### config.mk
export PLATFORM = asap7
export DESIGN_NAME = mem_access_flat
export DESIGN_NICKNAME = d
export VERILOG_FILES = /design/src/rtl/mem_access_if.sv /design/src/rtl/mem_access.sv /design/src/flat_wrapper.sv
export SDC_FILE = /design/constraint.sdc
export NUM_CORES = 1
export LEC_CHECK = 0
export BUFFER_PORTS_ARGS = -buffer_cell BUFx2_ASAP7_75t_R
export CAP_MARGIN = 5
export CORE_ASPECT_RATIO = 1.75
export CORE_UTILIZATION = 45
export CORNER = TC
export CTS_BUF_LIST = BUFx4_ASAP7_75t_R BUFx8_ASAP7_75t_R
export CTS_CLUSTER_SIZE = 24
export DETAILED_ROUTE_END_ITERATION = 6
export HOLD_SLACK_MARGIN = 12.0
export PLACE_DENSITY_LB_ADDON = 0.08
export SLEW_MARGIN = 20
export SYNTH_ARGS = -nofsm -noshare
export SYNTH_HDL_FRONTEND = slang
export SYNTH_SLANG_ARGS = --single-unit
### constraint.sdc
# times in ps, capacitances in fF
create_clock -name clk -period 270 [get_ports clk]
set_clock_uncertainty 15 [all_clocks]
set_input_delay 13.5 -clock clk [delete_from_list [all_inputs] [get_ports clk]]
set_output_delay 13.5 -clock clk [all_outputs]
set_load 5 [all_outputs]
### src/rtl/mem_access_if.sv
`default_nettype none
// ============================================================================
//  Module      : mem_access_if
//  Description : Handshake and memory-control bundle for the mem_access stage.
//                slave  = the stage itself, master = its environment.
//  Revision    : 1.0  initial release
// ============================================================================
interface mem_access_if;
  logic lr;            // request from ALU stage (asynchronous)
  logic la;            // acknowledge to ALU stage
  logic rr;            // request to writeback stage
  logic ra;            // acknowledge from writeback stage (asynchronous)
  logic isLoad;        // bundled data, stable while lr=1
  logic isStore;       // bundled data, stable while lr=1
  logic memAck;        // memory done (asynchronous level)
  logic memAddrLatch;  // one-cycle address capture pulse
  logic memReadEn;     // read strobe
  logic memWriteEn;    // write strobe
  logic memDataLatch;  // one-cycle read-data capture pulse
  logic memErr;        // sticky error flag

  modport slave (
    input  lr, ra, isLoad, isStore, memAck,
    output la, rr, memAddrLatch, memReadEn, memWriteEn, memDataLatch, memErr
  );

  modport master (
    output lr, ra, isLoad, isStore, memAck,
    input  la, rr, memAddrLatch, memReadEn, memWriteEn, memDataLatch, memErr
  );
endinterface
`default_nettype wire

### src/rtl/mem_access.sv
`default_nettype none
// ============================================================================
//  Module      : mem_access
//  Description : miniMIPS memory-access stage. Takes the ALU token on a 4-phase
//                lr/la handshake, sequences address latch / strobe / data latch
//                for loads and stores, and hands the token to writeback on a
//                4-phase rr/ra handshake. All outputs come straight from flops.
//  Revision    : 1.0  initial release
// ============================================================================
module mem_access #(
  parameter int SYNC_STAGES = 2,   // synchronizer depth on lr, ra, memAck (2..3)
  parameter int MEM_TIMEOUT = 15   // ACCESS cycles tolerated before abort (>=1)
) (
  input  wire logic     clk,
  input  wire logic     _rst,      // asynchronous, active-low
  mem_access_if.slave   bus
);

  localparam int CNT_W = $clog2(MEM_TIMEOUT + 1);

  typedef enum logic [2:0] {
    S_IDLE   = 3'd0,
    S_ADDR   = 3'd1,
    S_ACCESS = 3'd2,
    S_DATA   = 3'd3,
    S_REQ    = 3'd4,
    S_RTZ    = 3'd5
  } state_t;

  state_t                 state_q, state_d;
  logic [CNT_W-1:0]       cnt_q, cnt_d;
  logic                   is_load_q, is_load_d;
  logic [SYNC_STAGES-1:0] lr_sync_q, lr_sync_d;
  logic [SYNC_STAGES-1:0] ra_sync_q, ra_sync_d;
  logic [SYNC_STAGES-1:0] ack_sync_q, ack_sync_d;
  logic                   la_q, la_d;
  logic                   rr_q, rr_d;
  logic                   addr_latch_q, addr_latch_d;
  logic                   read_en_q, read_en_d;
  logic                   write_en_q, write_en_d;
  logic                   data_latch_q, data_latch_d;
  logic                   err_q, err_d;

  logic lr_s, ra_s, ack_s;

  assign lr_s  = lr_sync_q[SYNC_STAGES-1];
  assign ra_s  = ra_sync_q[SYNC_STAGES-1];
  assign ack_s = ack_sync_q[SYNC_STAGES-1];

  // Next-state, counter, error and registered-output decode for the token sequencer.
  always_comb begin
    lr_sync_d  = {lr_sync_q[SYNC_STAGES-2:0], bus.lr};
    ra_sync_d  = {ra_sync_q[SYNC_STAGES-2:0], bus.ra};
    ack_sync_d = {ack_sync_q[SYNC_STAGES-2:0], bus.memAck};

    state_d   = state_q;
    cnt_d     = cnt_q;
    is_load_d = is_load_q;
    err_d     = err_q;

    case (state_q)
      S_IDLE: begin
        if (lr_s) begin
          is_load_d = bus.isLoad;
          if (bus.isLoad && bus.isStore) begin
            // Illegal op: flag it but still deliver the token, with no strobes.
            err_d   = 1'b1;
            state_d = S_REQ;
          end else if (bus.isLoad || bus.isStore) begin
            state_d = S_ADDR;
          end else begin
            state_d = S_REQ;
          end
        end
      end
      S_ADDR: begin
        cnt_d   = '0;
        state_d = S_ACCESS;
      end
      S_ACCESS: begin
        // Acknowledge is checked first so it wins over a coincident timeout.
        if (ack_s) begin
          state_d = is_load_q ? S_DATA : S_REQ;
        end else if (cnt_q == CNT_W'(MEM_TIMEOUT)) begin
          err_d   = 1'b1;
          state_d = S_REQ;
        end else begin
          cnt_d = cnt_q + CNT_W'(1);
        end
      end
      S_DATA:  state_d = S_REQ;
      S_REQ:   if (ra_s) state_d = S_RTZ;
      S_RTZ:   if (!lr_s && !ra_s) state_d = S_IDLE;
      default: state_d = S_IDLE;
    endcase

    // Outputs are decoded from the next state so they register alongside it.
    la_d         = (state_d == S_RTZ);
    rr_d         = (state_d == S_REQ);
    addr_latch_d = (state_d == S_ADDR);
    data_latch_d = (state_d == S_DATA);
    read_en_d    = (state_d == S_ACCESS) &&  is_load_d;
    write_en_d   = (state_d == S_ACCESS) && !is_load_d;
  end

  // All state, synchronizers and outputs; asynchronous reset clears everything.
  always_ff @(posedge clk or negedge _rst) begin
    if (!_rst) begin
      state_q      <= S_IDLE;
      cnt_q        <= '0;
      is_load_q    <= 1'b0;
      lr_sync_q    <= '0;
      ra_sync_q    <= '0;
      ack_sync_q   <= '0;
      la_q         <= 1'b0;
      rr_q         <= 1'b0;
      addr_latch_q <= 1'b0;
      read_en_q    <= 1'b0;
      write_en_q   <= 1'b0;
      data_latch_q <= 1'b0;
      err_q        <= 1'b0;
    end else begin
      state_q      <= state_d;
      cnt_q        <= cnt_d;
      is_load_q    <= is_load_d;
      lr_sync_q    <= lr_sync_d;
      ra_sync_q    <= ra_sync_d;
      ack_sync_q   <= ack_sync_d;
      la_q         <= la_d;
      rr_q         <= rr_d;
      addr_latch_q <= addr_latch_d;
      read_en_q    <= read_en_d;
      write_en_q   <= write_en_d;
      data_latch_q <= data_latch_d;
      err_q        <= err_d;
    end
  end

  assign bus.la           = la_q;
  assign bus.rr           = rr_q;
  assign bus.memAddrLatch = addr_latch_q;
  assign bus.memReadEn    = read_en_q;
  assign bus.memWriteEn   = write_en_q;
  assign bus.memDataLatch = data_latch_q;
  assign bus.memErr       = err_q;

endmodule
`default_nettype wire
### src/flat_wrapper.sv
// flat-port wrapper written by rule: the top's interface ports become plain ports
module mem_access_flat 
#(
  parameter int SYNC_STAGES = 2,                                                 
  parameter int MEM_TIMEOUT = 15                                                
)
  (clk, _rst, bus_lr, bus_ra, bus_isLoad, bus_isStore, bus_memAck, bus_la, bus_rr, bus_memAddrLatch, bus_memReadEn, bus_memWriteEn, bus_memDataLatch, bus_memErr);
  mem_access_if bus_i ();
  input  wire logic clk;
  input  wire logic _rst;
  input wire logic [$bits(bus_i.lr)-1:0] bus_lr;
  input wire logic [$bits(bus_i.ra)-1:0] bus_ra;
  input wire logic [$bits(bus_i.isLoad)-1:0] bus_isLoad;
  input wire logic [$bits(bus_i.isStore)-1:0] bus_isStore;
  input wire logic [$bits(bus_i.memAck)-1:0] bus_memAck;
  output wire logic [$bits(bus_i.la)-1:0] bus_la;
  output wire logic [$bits(bus_i.rr)-1:0] bus_rr;
  output wire logic [$bits(bus_i.memAddrLatch)-1:0] bus_memAddrLatch;
  output wire logic [$bits(bus_i.memReadEn)-1:0] bus_memReadEn;
  output wire logic [$bits(bus_i.memWriteEn)-1:0] bus_memWriteEn;
  output wire logic [$bits(bus_i.memDataLatch)-1:0] bus_memDataLatch;
  output wire logic [$bits(bus_i.memErr)-1:0] bus_memErr;
  assign bus_i.lr = bus_lr;
  assign bus_i.ra = bus_ra;
  assign bus_i.isLoad = bus_isLoad;
  assign bus_i.isStore = bus_isStore;
  assign bus_i.memAck = bus_memAck;
  assign bus_la = bus_i.la;
  assign bus_rr = bus_i.rr;
  assign bus_memAddrLatch = bus_i.memAddrLatch;
  assign bus_memReadEn = bus_i.memReadEn;
  assign bus_memWriteEn = bus_i.memWriteEn;
  assign bus_memDataLatch = bus_i.memDataLatch;
  assign bus_memErr = bus_i.memErr;
  mem_access #(.SYNC_STAGES(SYNC_STAGES), .MEM_TIMEOUT(MEM_TIMEOUT)) u_core (.clk(clk), ._rst(_rst), .bus(bus_i));
endmodule
After elaboration in Yosys (flattened, before gate mapping). Cells that the tools add are included.

Bits of input ports: 7. Bits in latches: 0. Memory bits (read-only): 0. Bits in registers: 21. Bits in writable memories: 0. Output and inout bits: 7. Memories kept: 0. Logic and storage cells: 62.

Bitwise operators: 0. Reduce and logical (&&, ||, !) cells: 13. Add/sub/neg operators: 1. $lt $le $gt $ge: 0. Equality and inequality tests: 16. Multipliers: 0. Shifts and indexed selects: 0. Div/mod/pow operators: 0. Muxes and demuxes: 19.

Operators with widths (number): $mux 3 (8); $pmux 3 s6 (1); $eq 3x2->1 const B (4); $eq 3x3->1 const B (4); $mux 4 (2); $pmux 4 s2 (1); $eq 3x1->1 const B (2); $mux 1 (6); $ne 2x1->1 const B (3); $reduce_and 5->1 (1); $add 4x1->4 const B (1); $eq 4x4->1 const B (1); $logic_and 1x1->1 (4); $ne 2x2->1 const B (2); $reduce_bool 2->1 (2); $logic_not 1->1 (3); $logic_not 3->1 (1); $reduce_and 3->1 (1); $pmux 1 s2 (1); $logic_or 1x1->1 (1).

Logic depth before layout (Yosys ltp). Gate-level depths: netlist (run 1).

Depth after elaboration: 7. Depth in mapped cells: 6. Mapped depth without buffers: 4.

Least setup slack after synthesis (run 1). Ideal clock, no wire load.

Kind: reg2reg. Start point: reg u_core.state_q[2]. End point: reg u_core.read_en_q, in the netlist u_core.bus.memReadEn. Data arrival time: 199.9 ps. Path buffers: 1. Stages on the path, launching flop included: 6. Period minus slack after synthesis: 234.8 ps. Required time: 235.2 ps. Path slack: 35.2 ps. Cell sequence: DFFASRHQNx1 AND2x2 AND4x1 AO21x1 BUFx6f OA211x2.

Elaborated cells between the ends (all ways): 15. Those cells by class: eq/ne (6); mux (7); reduce/logical (2).

RTL lines: from (decl) (line mem_access.sv:30) `state_t state_q, state_d;`; from (signal assigned) (line mem_access.sv:123) `state_q <= state_d;`; $logic_not 3->1 (line mem_access.sv:61) `case (state_q)`; $mux 1 (line mem_access.sv:61); via u_core.is_load_d (line mem_access.sv:32) `logic is_load_q, is_load_d;`; $logic_and 1x1->1 (line mem_access.sv:102) `read_en_d = (state_d == S_ACCESS) && is_load_d;`; via u_core.read_en_d (line mem_access.sv:39) `logic read_en_q, read_en_d;`; to (signal assigned) (line mem_access.sv:132) `read_en_q <= read_en_d;`; to (decl) (line mem_access.sv:39).

The timed path passes the listed nets, and every way through them passes these cells. A chain may end at the register's enable or synchronous reset.

Worst setup path after layout (run 1).
Start point: reg u_core.state_q[0]. End point: reg u_core.read_en_q, in the netlist u_core.bus.memReadEn.

Longest elaborated chain between the ends: 5. Elaborated cells between the ends (all ways): 15. Those cells by class: eq/ne (6); mux (7); reduce/logical (2).

RTL lines: $mux 3 (line mem_access.sv:84) `end else if (cnt_q == CNT_W'(MEM_TIMEOUT)) begin`; $mux 3 (line mem_access.sv:82) `if (ack_s) begin`; $pmux 3 s6 (line mem_access.sv:61); $eq 3x2->1 (line mem_access.sv:102); $logic_and 1x1->1 * (line mem_access.sv:102); via u_core.read_en_d (line mem_access.sv:39).

The timed path passes the listed nets; every way through them passes the cells marked *.

==> run metrics, run 1 <==
status finished clean; DR WL M4 approximately 18 um; initial drt markers 25; R2R cell count 4; most common cell in the netlist DFFASRHQNx1; Diodes inserted 0; WP data required 291 ps; critical path data arrival time 268 ps; top cells by area, synth DFFASRHQNx1 (56%), INVx1 (6.2%), OR3x1 (4.9%), OA211x2 (3.3%), AND3x1 (3.1%); Final ANT Viol Nets 0; maximum vdd drop just under 6000 uV; Root Driver BUFx4; IO Port Bufs 13; fin crit share ~92%; Setup WS pre-CTS about 28 ps; Setup CP Type reg2reg; Seq/Total Area, Yosys 56.2%; Storage cell area 7.96 um2; Max Slew Vio Count 0; first-pass GRT wire length 396 um; final core utilization between 60% and 70%; # fillers ~160; WL/cell roughly 1.1 um; CTS Buf Count 3; Starting Density 46.2%; Mapped Area roughly 14 um2; core area around 31 um2; fraction of layout cells with a size suffix above 1 39.7%; Setup TNS Final 0 ps; R2R setup slack approximately 23 ps; Max FO, Critical Path 8; aggregate global-route resource usage approximately 5.4%; NetSw 0.128 mW; Reg power frac around two fifths; Via Count 1023; Synth async-reset ratio 100%; Fin. Hold Viols 0; CTS Hold Bufs 25; Clock Sink Count 21; # setup viols final 0; pwr dens around 16000 mW/mm2; Worst setup SP type register; grt ovf 0; Distinct cells, synth 23; clock power share between 10% and 20%; Mapped Cells between 90 and 100; Net Sw Frac 39.5%; htree depth 1; synth warn 1; Die Y about 9.4 um; DR WL M3 136 um; Initial DRT Pass Iterations 2; Final #Nets roughly 160; DIE AREA 58.8 um2; largest net degree at the start of global routing 22; Commonest cells post-synth DFFASRHQNx1 (21), INVx1 (20), OR3x1 (8); Logic pwr share about 44%; Multi-input gate area around 4.9 um2; GPL Wtd Cong roughly 0.5; ys flop type DFFASRHQNx1; Die Wd between 6 and 7 um; post-route insts no fill 210; post-CTS setup buffers 0; # Max-Cap Violations 0; DRC violations left 0; Tot Pwr 0.324 mW; WHS Path Cells 4; Post-Place Cells about 180; syn avg cell area 0.151 um2; share of the synthesized area in the top cell type about 56%; DP Area ~17 um2; fin crit period between 200 and 250 ps; leak pwr between 10 and 15 nW; RSZ-0062 raised after global routing no; DRT Wirelength 236 um; worst min-delay path class in2reg; # rows 27; vias in the first global route 998; Worst Tran Pin Value 87.2 ps; DPL Wire Length roughly 180 um; WL M2 74 um; cell taking the most area after synthesis DFFASRHQNx1; fmax between 4000 and 5000 MHz; Vias/cell approximately 4.9; Relative slew margins 72.8%; Hold Worst Slack 13.0 ps; CTS tree built; cts repair resizes 0; Pint about 0.20 mW; Seq cells post-synth 21; Clock Pin Slew Worst Setup and Hold Paths about 23 ps; Final Instance Area between 15 and 20 um2; Skew-Pair Late Insertion Delay approximately 52 ps; Final WS setup roughly 23 ps; Critical Path Sink Type register; Clock Path Buffers 2; I/O pin count 14; Layout area overhead 38.6%
power by group through the flow:
| stage | registers (mW) | clock network, mW | logic, mW |
|---|---|---|---|
| 6_report | 0.132 | 0.0489 | 0.143 |
| 5_1_grt | 0.134 | 0.0515 | 0.148 |
| 4_1_cts | 0.132 | 0.0496 | 0.143 |
| 3_3_place_gp | 0.134 | 0 | 0.135 |
| 3_5_place_dp | 0.135 | 0 | 0.135 |
| 2_1_floorplan | 0.129 | 0 | 0.126 |
layout make-up:
cell class | count | share of cell area, %
Tap cell | 54 | 8.02
Clock inverter | 1 | 0.297
Tie cell | 21 | 4.68
Sequential cell | 21 | 40.5
Inverter | 21 | 4.83
Multi-Input combinational cell | 49 | 25.1
Clock buffer | 3 | 1.56
Timing Repair Buffer | 40 | 15.0
cell families (layout without fill, tap and decap cells):
group / count (synthesis) / after routing / synth area share [%]
other cells: 1 / 21 / 0.309
simple gates: 33 / 33 / 21.7
flops: 21 / 21 / 56.2
buf+inv: 23 / 65 / 8.74
xor+xnor: 2 / 2 / 2.26
compound gates: 14 / 14 / 10.8
flip-flops by register name, indices dropped and copies added, names as in the netlist:
| name | count |
|---|---|
| u_core.is_load_q | 1 |
| u_core.ra_sync_q | 2 |
| u_core.bus.memAddrLatch | 1 |
| u_core.bus.memErr | 1 |
| u_core.lr_sync_q | 2 |
| u_core.bus.rr | 1 |
| u_core.bus.la | 1 |
| u_core.bus.memReadEn | 1 |
| u_core.bus.memWriteEn | 1 |
| u_core.ack_sync_q | 2 |
| u_core.cnt_q | 4 |
| u_core.bus.memDataLatch | 1 |
| u_core.state_q | 3 |
metal layers:
metal  GRT usage [%]  vias up  part of all wire (%)
M5              2.14        0                   2.5
M1                 -      411                     -
M3              12.4       47                    58
M6                 0        0                     0
M7                 0        -                     0
M4              1.39        7                   7.6
M2              9.80      558                    31
critical path, stage by stage, from the launching register on:
cell	delay, ps
DFFASRHQNx1	88
AND2x2	40
AND4x1	32
AO21x1	24
OA211x2	30
path summary, 6_finish.rpt:
kind,end,from
max in group asynchronous,u_core.cnt_q[3],_rst
min,u_core.bus.memErr,bus_isStore
min in group asynchronous,u_core.bus.la,_rst
max,u_core.bus.memReadEn,u_core.state_q[0]
max reg2reg,u_core.bus.memReadEn,u_core.state_q[0]
min reg2reg,u_core.ra_sync_q[1],u_core.ra_sync_q[0]
cells in the final DEF (no fill, tap or decap):
cell / Yosys / routed
AND4x2: 1 / 1
INVx2: 0 / 1
NAND2x1: 4 / 4
OA211x2: 4 / 4
INVx1: 20 / 20
NAND2x2: 1 / 1
BUFx2: 0 / 38
DFFASRHQNx1: 21 / 21
AO21x1: 3 / 3
AO32x1: 2 / 2
BUFx4: 0 / 3
OAI21x1: 1 / 1
XNOR2x2: 2 / 2
OA21x2: 3 / 3
NOR2x1: 3 / 3
OR3x1: 8 / 8
OA22x2: 1 / 1
AND4x1: 4 / 4
AND5x1: 1 / 1
OR4x1: 1 / 1
BUFx3: 0 / 2
AND2x2: 3 / 3
INVx3: 1 / 1
AND3x1: 5 / 5
TIEHIx1: 1 / 21
OR2x2: 2 / 2
Note: power is estimated with default switching activity, not from simulation.
==> inputs of run 2 (changes only) <==
- CORE_ASPECT_RATIO: 1.75 -> not set
- CORE_UTILIZATION: 45 -> 59
==> run 2 against run 1 <==
Combinational power barely moved. Cell count fell by 9.5%. Setup slack improved by 0.88 ps. Wire length up 5.1%. Hold slack gained 0.43 ps. Via count rose by 2.5%. First-iteration DRC count shrank 4.0%. Non-clock buffer count is the same. Register-to-register slack about the same. Flip-flop and latch count is the same. Critical path type unchanged.
==> run metrics, run 2 (synthesis gave the netlist of run 1 again) <==
Via Count 1049 (+2.5%); # rows 17 (-37%); CTS tree built; fraction of layout cells with a size suffix above 1 39.7% (unchanged); WL/cell 1.31 um (+16%); Die Y 6.90 um (-27%); slowest stage delay, CP 88 ps (about the same); WP data required 290 ps (about the same); Critical path buffers and inverters 0 (unchanged); Clock Sink Count 21 (unchanged); Starting Density 63.5% (+17 points); Worst Tran Pin Value 88.9 ps (+1.69 ps); Layout area overhead 34.5%; largest reg by FF count u_core.cnt_q; Storage cell area 7.96 um2 (unchanged); DIE AREA 47.6 um2 (-19%); Largest delay share family, worst path simple AND/OR/NAND/NOR gates; Setup CP Type reg2reg; DRT Wirelength 248 um (+5.1%); first-pass GRT wire length 407 um (+2.8%); Worst path slowest cell DFFASRHQNx1; CTS Buf Count 3 (unchanged); Diodes inserted 0 (unchanged); fin crit share 91.3% (-0.33 points); Root Driver BUFx4; Die Wd 6.90 um (+11%); DR WL M3 130 um (-4.4%); largest net degree at the start of global routing 22 (unchanged); post-CTS setup buffers 0 (unchanged); Worst setup SP type register; fmax 4060 MHz (+0.36%); Net Sw Frac 39.7% (+0.11 points); WL M2 82 um (+11%); Pint 0.196 mW (about the same); Critical Path Sink Type register; Setup TNS Final 0 ps (unchanged); Setup WS pre-CTS 28.8 ps (+1.14 ps); worst min-delay path class in2reg; Max Slew Vio Count 0 (unchanged); biggest regs u_core.cnt_q x4, u_core.state_q x3; maximum vdd drop 8730 uV (+48%); DRC violations left 0 (unchanged); # setup viols final 0 (unchanged); initial drt markers 24 (-4.0%); aggregate global-route resource usage 6.68% (+1.3 points); Vias/cell 5.52 (+13%); Hold Worst Slack 13.4 ps (+0.431 ps); CP Cell Sequence AND2x2, AND3x1, AND4x1, AO21x1; GPL Wtd Cong 0.480 (-2.3%); DPL Wire Length 164 um (-8.3%); Final WS setup 23.5 ps (+0.879 ps); RSZ-0062 raised after global routing no; vias in the first global route 991 (-0.70%); Reg power frac 41.0% (about the same); Relative slew margins 72.2% (-0.53 points); Max FO, Critical Path 8 (unchanged); Initial DRT Pass Iterations 5 (+3); Clock Path Buffers 2 (unchanged); Clock Pin Slew Worst Setup and Hold Paths 23 ps (about the same); Fin. Hold Viols 0 (unchanged); fin crit period 246 ps (-0.879 ps); Final ANT Viol Nets 0 (unchanged); critical path data arrival time 267 ps (about the same); grt ovf 0 (unchanged); NetSw 0.129 mW (+0.44%); max reg flops 4 (unchanged); IO Port Bufs 13 (unchanged); core area 22.3 um2 (-27%); htree depth 1 (unchanged); Multi-input gate area 4.93 um2 (unchanged); DR WL M4 27 um (+50%); most frequent cells in the layout BUFx2 (38), DFFASRHQNx1 (21), TIEHIx1 (21); status finished clean; clock power share 15.0% (about the same); Skew-Pair Late Insertion Delay 52 ps (about the same); Final #Nets 164 (unchanged); commonest non-fill, non-tap cell in the layout BUFx2; I/O pin count 14 (unchanged); # fillers 96 (-38%); Logic pwr share 44.0% (about the same); leak pwr 12.4 nW (unchanged); # Max-Cap Violations 0 (unchanged); R2R setup slack 24 ps (about the same); pwr dens 17000 mW/mm2 (+3.2%)
-- run 2: cell counts in the layout (fill, tap and decap cells not counted) --
No cell type changed its count.
-- run 2: final timing paths --
check,depth (start not counted),to,from
worst max-delay path,4,u_core.cnt_q[3],u_core.state_q[0]
worst min-delay path,4,u_core.bus.memErr,bus_isStore
worst max register to register,4,u_core.cnt_q[3],u_core.state_q[0]
worst min register to register,1,u_core.ra_sync_q[1],u_core.ra_sync_q[0]
max in group asynchronous,5,u_core.cnt_q[3],_rst
min in group asynchronous,5,u_core.ack_sync_q[1],_rst
-- run 2: through the flow --
step	std cells	power (mW)	utilization [%]	area, um2
finish	190	0.324	85.4	19.1
CTS	190	0.324	85.4	19.1
global placement	161	0.268	75.6	16.9
global route	190	0.335	85.4	19.1
floorplan	114	0.254	-	15.0
detailed placement	161	0.270	75.6	16.9
-- run 2: per-layer routing --
metal  share of wire [%]  vias to the layer above  GRT usage [%]
M6                     0                        0              0
M3                    52                       74           14.6
M7                     0                        -              0
M1                     -                      411              -
M4                    11                        9           2.40
M2                    33                      555           12.7
M5                   3.2                        0           2.80
-- run 2: worst register-to-register path, stage delays in order, from the launching register on --
cell	delay (ps)
DFFASRHQNx1	88
AND2x2	40
AND3x1	35
AND4x1	33
AO21x1	18
-- run 2: repair_timing --
item | 4_1_cts | 5_1_grt
resized for setup | 0 | 0
hold buffers | 25 | 0
setup endpoints to repair | 0 | 0
endpoints found under the hold margin | 29 | 0
-- run 2: final cells by class --
type / count / share of cell area, %
clock inverter: 1 / 0.306
tie: 21 / 4.82
timing repair buffer: 40 / 15.5
sequential: 21 / 41.8
inverter: 21 / 4.97
clock buffer: 3 / 1.61
multi-input combinational: 49 / 25.9
tap: 34 / 5.20
-- run 2: power groups by stage --
stage / registers [mW] / logic (mW) / clock network (mW)
2_1_floorplan: 0.129 / 0.126 / 0
3_3_place_gp: 0.134 / 0.133 / 0
3_5_place_dp: 0.135 / 0.135 / 0
4_1_cts: 0.133 / 0.142 / 0.0486
5_1_grt: 0.135 / 0.150 / 0.0506
6_report: 0.133 / 0.143 / 0.0486
==> inputs of run 3 (changes only) <==
==> constraint.sdc (replaced) <==
# times in ps, capacitances in fF
create_clock -name clk -period 270 [get_ports clk]
set_clock_uncertainty 15 [all_clocks]
set_input_delay 54 -clock clk [delete_from_list [all_inputs] [get_ports clk]]
set_output_delay 54 -clock clk [all_outputs]
set_load 5 [all_outputs]
==> run 3 against run 2 <==
First-iteration DRC count is 13% lower. Highest routed layer unchanged. Largest power group unchanged. Cell count is 8.4% lower. Utilization down 5.2 points.
==> run metrics, run 3 (synthesis gave the netlist of run 1 again) <==
Root Driver BUFx4; largest reg by FF count u_core.cnt_q; Setup WS pre-CTS 28.8 ps (unchanged); CTS Buf Count 3 (unchanged); DIE AREA 47.6 um2 (unchanged); WP data required 290 ps (about the same); Diodes inserted 0 (unchanged); Clock Sink Count 21 (unchanged); Setup CP Type reg2reg; vias in the first global route 898 (-9.4%); Die Wd 6.90 um (unchanged); Net Sw Frac 39.7% (+0.050 points); WL/cell 1.29 um (-0.93%); DRT Wirelength 225 um (-9.3%); Final WS setup 24.3 ps (+0.767 ps); Die Y 6.90 um (unchanged); Setup TNS Final 0 ps (unchanged); Pint 0.192 mW (-1.8%); Critical Path Sink Type register; post-CTS setup buffers 0 (unchanged); largest net degree at the start of global routing 13 (-41%); DRC violations left 0 (unchanged); Reg power frac 41.7% (+0.7 points); first-pass GRT wire length 376 um (-7.6%); status finished clean; Vias/cell 5.59 (+1.2%); grt ovf 0 (unchanged); Max FO, Critical Path 8 (unchanged); leak pwr 11.2 nW (-9.2%); aggregate global-route resource usage 6.08% (-0.60 points); fin crit share 91.0% (-0.28 points); Worst Tran Pin Value 71.8 ps (-17.1 ps); NetSw 0.127 mW (-1.6%); R2R cell count 4 (unchanged); Clock Pin Slew Worst Setup and Hold Paths 22 ps (about the same); maximum vdd drop 8560 uV (-1.8%); Fin. Hold Viols 0 (unchanged); Clock Path Buffers 2 (unchanged); max reg flops 4 (unchanged); Via Count 972 (-7.3%); fraction of layout cells with a size suffix above 1 32.9% (-6.9 points); biggest regs u_core.cnt_q x4, u_core.state_q x3; IO Port Bufs 13 (unchanged); Max Slew Vio Count 0 (unchanged); Multi-input gate area 4.93 um2 (unchanged); Layout area overhead 26.2%; fin crit period 246 ps (-0.767 ps); GPL Wtd Cong 0.480 (unchanged); commonest non-fill, non-tap cell in the layout BUFx2; critical path data arrival time 266 ps (about the same); Skew-Pair Late Insertion Delay 52 ps (about the same); most frequent cells in the layout BUFx2 (22), DFFASRHQNx1 (21), TIEHIx1 (21); Storage cell area 7.96 um2 (unchanged); Logic pwr share 43.3% (-0.7 points); htree depth 1 (unchanged); CTS tree built; RSZ-0062 raised after global routing no; Final #Nets 148 (-9.8%); Final ANT Viol Nets 0 (unchanged); Starting Density 63.5% (unchanged); # rows 17 (unchanged); fmax 4070 MHz (+0.31%); initial drt markers 21 (-13%); pwr dens 17800 mW/mm2 (+4.7%); Worst setup SP type register; Post-Place Cells 161 (unchanged); DPL Wire Length 164 um (unchanged); post-route insts no fill 174 (-8.4%); core area 22.3 um2 (unchanged); # setup viols final 0 (unchanged); Initial DRT Pass Iterations 2 (-3); # Max-Cap Violations 0 (unchanged); # fillers 99 (+3.1%); worst min-delay path class in2async; Hold Worst Slack 14.9 ps (+1.51 ps); clock power share 15.1% (about the same); I/O pin count 14 (unchanged); Relative slew margins 77.6% (+5.3 points); Tot Pwr 0.319 mW (-1.7%)
## run 3: through the flow
| step | instance area (um2) | util, % |
|---|---|---|
| 3_3_place_gp | 16.9 | 75.6 |
| 6_report | 17.9 | 80.2 |
| 5_1_grt | 17.9 | 80.2 |
| 2_1_floorplan | 15.0 | - |
| 4_1_cts | 17.9 | 80.2 |
| 3_5_place_dp | 16.9 | 75.6 |
## run 3: layer usage
metal,global-route usage [%],routed length (um)
M7,0,0
M3,12.4,114
M2,12.8,80
M5,2.28,5
M6,0,0
M4,2.32,25
## run 3: power by group through the flow
stage          Sequential (mW)  Combinational (mW)  Clock (mW)
4_1_cts                  0.133               0.138      0.0486
3_5_place_dp             0.135               0.135           0
5_1_grt                  0.135               0.144      0.0509
6_report                 0.133               0.138      0.0481
2_1_floorplan            0.129               0.126           0
3_3_place_gp             0.134               0.133           0
## run 3: final timing paths
kind	startpoint	endpoint	slack, ps
max in group asynchronous	_rst	u_core.state_q[2]	161
min in group clk	bus_ra	u_core.ra_sync_q[0]	19
max	u_core.state_q[0]	u_core.cnt_q[3]	24
min reg2reg	u_core.lr_sync_q[0]	u_core.lr_sync_q[1]	31
min	_rst	u_core.bus.memAddrLatch	15
max reg2reg	u_core.state_q[0]	u_core.cnt_q[3]	24
## run 3: what timing repair did
action                    CTS  global route
hold buffers                9             0
gates resized for setup     0             0
hold endpoints to repair   24             0
## run 3: layout make-up
class                           count  area share, %
Sequential cell                    21           44.5
Multi-Input combinational cell     49           27.5
Timing Repair Buffer               24           9.94
Tap cell                           34           5.54
Inverter                           21           5.30
Tie cell                           21           5.13
Clock buffer                        3           1.71
Clock inverter                      1          0.326
## run 3: worst max-delay path: stages, from the launching register on
cell         delay (ps)
DFFASRHQNx1          88
AND2x2               40
AND3x1               35
AND4x1               33
AO21x1               17
